===== src/rtl/shift_add_multiplier.sv =====
// Sequential shift-and-add unsigned multiplier: one multiplier bit per clock, 2*SIZE-bit product.
// Optional early termination when the remaining multiplier bits are zero: SHIFT_ADD_MULT_EARLY_EXIT_EN.
module shift_add_multiplier #(
    parameter int SIZE = 32
) (
    input  logic              clk,
    input  logic              reset,
    input  logic              start,
    input  logic [SIZE-1:0]   multiplicand,
    input  logic [SIZE-1:0]   multiplier,
    output logic [2*SIZE-1:0] product,
    output logic              busy,
    output logic              done,
    output logic [1:0]        dbg_state_o
);

    localparam int CW = $clog2(SIZE) + 1;

    typedef enum logic [1:0] {
        S_IDLE = 2'd0,
        S_CALC = 2'd1,
        S_DONE = 2'd2
    } state_t;

    state_t            state_q, state_d;
    logic [2*SIZE-1:0] acc_q, acc_d;
    logic [2*SIZE-1:0] mcand_q, mcand_d;
    logic [SIZE-1:0]   mplr_q, mplr_d;
    logic [CW-1:0]     cnt_q, cnt_d;
    logic [2*SIZE-1:0] product_q, product_d;
    logic [2*SIZE-1:0] sum;

    always_ff @(posedge clk or posedge reset) begin
        if (reset) begin
            state_q   <= S_IDLE;
            acc_q     <= '0;
            mcand_q   <= '0;
            mplr_q    <= '0;
            cnt_q     <= '0;
            product_q <= '0;
        end else begin
            state_q   <= state_d;
            acc_q     <= acc_d;
            mcand_q   <= mcand_d;
            mplr_q    <= mplr_d;
            cnt_q     <= cnt_d;
            product_q <= product_d;
        end
    end

    // The shifted multiplicand never exceeds 2*SIZE bits, so the sum cannot overflow.
    assign sum = acc_q + (mplr_q[0] ? mcand_q : '0);

    always_comb begin
        state_d   = state_q;
        acc_d     = acc_q;
        mcand_d   = mcand_q;
        mplr_d    = mplr_q;
        cnt_d     = cnt_q;
        product_d = product_q;
        case (state_q)
            S_IDLE: begin
                if (start) begin
                    acc_d   = '0;
                    mcand_d = {{SIZE{1'b0}}, multiplicand};
                    mplr_d  = multiplier;
                    cnt_d   = CW'(SIZE);
                    state_d = S_CALC;
                end
            end
            S_CALC: begin
`ifdef SHIFT_ADD_MULT_EARLY_EXIT_EN
                if (mplr_q == '0) begin
                    product_d = acc_q;
                    state_d   = S_DONE;
                end else begin
                    acc_d   = sum;
                    mcand_d = mcand_q << 1;
                    mplr_d  = mplr_q >> 1;
                    cnt_d   = cnt_q - CW'(1);
                    if (cnt_q == CW'(1)) begin
                        product_d = sum;
                        state_d   = S_DONE;
                    end
                end
`else
                acc_d   = sum;
                mcand_d = mcand_q << 1;
                mplr_d  = mplr_q >> 1;
                cnt_d   = cnt_q - CW'(1);
                if (cnt_q == CW'(1)) begin
                    product_d = sum;
                    state_d   = S_DONE;
                end
`endif
            end
            S_DONE: begin
                state_d = S_IDLE;
            end
            default: begin
                state_d = S_IDLE;
            end
        endcase
    end

    assign product     = product_q;
    assign busy        = (state_q != S_IDLE);
    assign done        = (state_q == S_DONE);
    assign dbg_state_o = state_q;

endmodule


===== config.mk =====
export PLATFORM = asap7
export DESIGN_NAME = shift_add_multiplier
export DESIGN_NICKNAME = d
export VERILOG_FILES = /design/src/rtl/shift_add_multiplier.sv
export SDC_FILE = /design/constraint.sdc
export NUM_CORES = 1
export LEC_CHECK = 0
export ABC_AREA = 1
export BUFFER_PORTS_ARGS = -buffer_cell BUFx4_ASAP7_75t_R
export CAP_MARGIN = 5
export CORE_AREA = 1 1 35.7 35.9
export CORNER = TC
export DETAILED_ROUTE_END_ITERATION = 8
export DIE_AREA = 0 0 36.7 36.9
export MAX_ROUTING_LAYER = M5
export PLACE_DENSITY_LB_ADDON = 0.25
export SLEW_MARGIN = 20
export SYNTH_ARGS = -nofsm -noshare
export SYNTH_HDL_FRONTEND = slang
export SYNTH_SLANG_ARGS = --single-unit

===== constraint.sdc =====
# times in ps, capacitances in fF
create_clock -name clk -period 1120 [get_ports clk]
set_input_delay 168 -clock clk [delete_from_list [all_inputs] [get_ports clk]]
set_output_delay 168 -clock clk [all_outputs]
set_load 3 [all_outputs]

# Word level (Yosys, flattened, before mapping)
# Cells that the tools add are included.
# word_totals
register_bits	232
word_cells	31
output_inout_bits	68
# classes
n_reduce_logical	6
n_eq_ne	5
mux	12
addsub	2
# op_table
op	count
case mux 64 bit (2 select lines)	2
two-way mux 64 bit	3
adder 64 bit	1
case mux 32 bit (2 select lines)	1
two-way mux 32 bit	1
case mux 6 bit (2 select lines)	1
equality test 6 x 1 -> 1 bit (second input constant)	1
two-way mux 6 bit	1
AND reduction 2 bit	3
subtractor 6 x 1 -> 6 bit (second input constant)	1
two-way mux 2 bit	2
!= test 2 bit (second input constant)	2
case mux 2 bit (2 select lines)	1
nonzero test 2 bit	2
equality test 2 x 1 -> 1 bit (second input constant)	1
equality test 2 bit (second input constant)	1
logical NOT 2 bit	1

# Logic depth before layout (Yosys ltp)
# depth
ltp_word	3
ltp_mapped	17
mapped_depth_nobuf	15

# Worst setup path before layout
# Ideal clock, no wire load.
# synth_path
path_type	register to register
start	reg mplr_q[0]
end	reg acc_q[60]
t_arrival_ps	401.8
period_less_slack_ps	430.1
path_stages_with_launch	16
slack_ps	689.9
required_ps	1091.7
cell_sequence	DFFASRHQNx1 -> BUFx12f -> BUFx12f -> BUFx12f -> NOR2x1 -> NAND2x1 -> FAx1 -> NAND3x1 -> OAI21x1 -> NAND2x2 -> AOI21x1 -> NAND2x2 -> AOI21x1 -> OAI21x1 -> NAND2x1 -> OAI21x1
# synth_between
elab_chain_len	3
# synth_rtl
item	line_no	source
start: declaration	28	logic [SIZE-1:0] mplr_q, mplr_d;
start signal: assignment	45	mplr_q <= mplr_d;
two-way mux 64 bit	52	assign sum = acc_q + (mplr_q[0] ? mcand_q : '0);
adder 64 bit	52	
case mux 64 bit (2 select lines)	61	case (state_q)
end signal: assignment	36	acc_q <= '0;
end signal: assignment	43	acc_q <= acc_d;
end: declaration	26	logic [2*SIZE-1:0] acc_q, acc_d;
# Every way passes these cells.
# A chain may end at the register's enable or synchronous reset.

# Final worst setup path
# layout_path
start	reg mplr_q[0]
end	reg acc_q[61]
# Same word-level chain as after synthesis.

==> flow_results.org <==
** STA
- Setup violations remaining at the end of the flow were counted as 0.
- Dividing the final minimum period by the clock period gives 0.528.
- The count of final hold-check violations is 0.
- Setup repair after global routing left no endpoint under its margin.
- In this run the tightest slew margin relative to its limit is 0.239.
- Setup skew after layout :: just over 9 ps
- The clock period could shrink to 591 ps.
- Final setup TNS :: 0 ps
- Transition time at the pin with the least slew margin :: ~240 ps
- Number of slew-limit violations in the final report :: 0
- Static timing analysis puts the maximum clock frequency at 1690 MHz.

** Final layout
- In the final layout, the share of cells above drive strength 1 is 0.171.
- The area growth from synthesis to layout is 12.1%.
- Top library cells by usage in the layout, fill and taps aside :: 417 x INVx1, 288 x NOR2x1, 267 x NAND2x1
- Total inserted antenna cells :: 0
- Most frequent standard cell in the layout excluding fill and tap cells :: INVx1
- Number of nets at the end of the flow :: 2,714

** Logic synthesis
- For this run, the number of Yosys warnings is 1.
- Counting every instance in the synthesized netlist gives 2,326.
- Portion of the post-synthesis area used by sequential elements :: 0.307
- Average footprint of a synthesized cell :: around 0.12 µm²
- Total of flip-flops plus latches after synthesis :: 232
- After synthesis, the netlist uses 35 different library cells.
- The mapped netlist covers 287 µm².
- Primary FF master, synth :: DFFASRHQNx1
- Share of synthesized flip-flops with an asynchronous set or reset :: 1.00

** Critical path
- Maximum fanout encountered on the critical timing path :: 58
- Endpoint required time on the critical path :: around 1200 ps
- Sort of element at the start of the critical path :: flip-flop
- Critical Path Most Common Cell :: NOR2x1
- STA puts the critical path data arrival time at about 650 ps.
- On the critical path, the stage with the largest delay is an instance of DFFASRHQNx1.
- Kind of critical path :: reg -> reg
- CP cell instances :: BUFx10 > BUFx24 > NOR2x1 > NAND2x1 > INVx1 > NOR2x1 > NAND2x1 > NOR2x2 > INVx3 > NOR2x1 > NAND2x2 > NOR2x1 > INVx2 > AOI21x1 > OAI21x1 > NAND2x1 > OAI21x1
- Worst Setup End Kind :: flip-flop
- Category of cells accounting for the largest share of critical-path delay :: simple AND/OR/NAND/NOR gates
- Crit path buf inv count :: 5
- For this run, the slowest stage of the critical path takes between 60 and 70 ps.

** Floorplanning
- Initial core utilization :: 0.239
- The floorplan step defined a die boundary enclosing 1350 µm².
- Die Height :: 36.9 µm
- The initialized floorplan defines 128 standard-cell rows.
- Measured along the x axis, the die boundary spans ~37 µm.
- Standard cell core area :: 1200 µm²
- During I/O placement, the number of pins put on the boundary was roughly 140.

** Power and ir drop
- The analysis attributes to net switching a power of 1.12 mW.
- Leakage dissipation :: between 200 and 250 nW
- Switching power share of the total :: 0.507
- Total internal power :: 1.09 mW
- Share of total power in the clock network :: 0.095
- Power density cells :: 6870 nW/µm²
- The share of total power dissipated in sequential elements is 0.216.
- Logic gate share of total power :: 0.689
- Total power after layout :: 2.21 mW
- IR analysis of the VDD net gives a maximum drop of 2130 µV.

** Clock network
- After clock tree synthesis, the repair step resized 0 gates.
- In this run, post-CTS hold repair placed 0 buffers.
- CTS HTree Levels :: 1
- Buffers inserted during clock tree synthesis total 16.
- Maximum count of clock buffers along a single path :: 3
- Clock tree synthesis selected as its root buffer the cell BUFx8.
- Clock-pin slew was measured on the worst setup and hold paths at 23 ps.
- Counting every sink on the clock net gives 232.
- Clock latency on the worst-skew pair, taken at its later pin, is 91 ps.
- Number of setup buffers added after CTS :: 0
- TritonCTS clock tree :: done

** Drt
- Antenna Violating Nets Remaining :: 0
- Vias post-DR :: 20,677
- # DRC :: 0
- The first detailed-routing pass took 4 iterations.
- For this block, the routed nets add up to ~8 mm of wire.
- Via count normalized by instance count :: about 7
- In this run, the number of DRC markers left after iteration 0 of detailed routing was about 320.
- Dividing the detail-routed wire length by the instance count gives 2.69 µm.

** Flow run
- Max-cap violations in this run came to 0.

** Place
- Input and output buffers added on the ports amount to 134.
- Routability-driven placement finished with a final weighted congestion of 0.670.
- The wire-length estimate of the detail-placed layout is 6.48 mm.

** Global routing
- For this run the aggregate overflow at the end of global routing stands at 0.
- Number of global-route vias before repair :: between 15,000 and 20,000
- Largest net degree at the start of global routing :: ~100
- Across every metal layer, demand over resource in global routing totals 0.0916.
- Wire length of the first global-routing pass :: between 10 and 15 mm

** Run status
- Status :: completed

** Min path
- The worst hold path belongs to the class reg -> reg.
-- stage by stage --
| step | hold slack, ps | std cells | util | area [µm²] | worst slack, ps |
|---|---|---|---|---|---|
| floorplan | 55.7 | 2557 | - | 297 | 313 |
| global placement | 58.0 | 2948 | 0.262 | 314 | 600 |
| detailed placement | 57.3 | 2948 | 0.262 | 314 | 599 |
| CTS | 57.7 | 2976 | 0.268 | 321 | 551 |
| global route | 58.4 | 2977 | 0.268 | 321 | 501 |
| finish | 56.8 | 2977 | 0.268 | 321 | 529 |
-- final timing paths --
| kind | startpoint | to | slack, ps | cells after the start |
|---|---|---|---|---|
| min reg2reg | mplr_q[26]$_DFFE_PP0P_ | mplr_q[26]$_DFFE_PP0P_ | 57 | 1 |
| max reg2reg | mplr_q[0]$_DFFE_PP0P_ | acc_q[61]$_DFFE_PP0P_ | 529 | 17 |
| min in group asynchronous | reset | product[30]$_DFFE_PP0P_ | 111 | 2 |
| max | mplr_q[0]$_DFFE_PP0P_ | acc_q[61]$_DFFE_PP0P_ | 529 | 17 |
| max in group asynchronous | reset | acc_q[14]$_DFFE_PP0P_ | 756 | 4 |
| min | mplr_q[26]$_DFFE_PP0P_ | mplr_q[26]$_DFFE_PP0P_ | 57 | 1 |
-- state kept, by name, summed over array words and instances, names as in the netlist --
name,flops
mplr_q,32
product,64
acc_q,64
cnt_q,6
dbg_state_o,2
mcand_q,64
-- layer usage --
layer,wire (µm),track usage,vias up
M7,0,-,-
M6,0,-,0
M5,123,0.00890,0
M4,481,0.0143,103
M3,3900,0.142,771
M2,3510,0.176,11983
M1,-,-,7820
-- cells in the mapped netlist (20+ instances only) --
cell type | instances | area share
OA21x2 | 41 | 0.015
BUFx2 | 68 | 0.017
NOR2x1 | 288 | 0.088
NAND2x1 | 267 | 0.081
NOR2x2 | 49 | 0.025
AO21x1 | 140 | 0.043
NAND2x2 | 32 | 0.016
AO32x1 | 48 | 0.020
INVx1 | 420 | 0.064
DFFASRHQNx1 | 232 | 0.31
NAND3x1 | 20 | 0.011
OAI21x1 | 223 | 0.091
AND2x2 | 21 | 0.0064
AOI21x1 | 247 | 0.10
OAI22x1 | 48 | 0.024
XOR2x2 | 104 | 0.058
-- power groups by stage --
stage / clock network, mW / logic, mW / registers (mW)
final: 0.210 / 1.52 / 0.478
after global placement: 0 / 1.52 / 0.484
after detailed placement: 0 / 1.52 / 0.483
after global routing: 0.223 / 1.60 / 0.484
after CTS: 0.215 / 1.53 / 0.478
after floorplan: 0 / 1.31 / 0.474
-- layout make-up --
cell class	count	area, µm²
Fill cell	5638	877
Clock buffer	22	5.85
Sequential cell	232	87.9
Multi-Input combinational cell	1576	172
Clock inverter	6	0.802
Timing Repair Buffer	149	15.7
Tap cell	321	9.36
Inverter	439	19.6
Tie cell	232	10.1
-- logic make-up (layout without fill, tap and decap cells) --
family	after synthesis	count (layout)	share of synthesized area
XOR/XNOR	111	111	0.0624
AND/OR/NAND/NOR	709	709	0.240
flip-flops	232	232	0.307
adder cells (fa/ha/maj)	1	1	0.000712
AO/OA/AOI/OAI	755	755	0.296
other	1	232	0.000153
buffers and inverters	517	616	0.0937
Note: power is estimated with default switching activity, not from simulation.
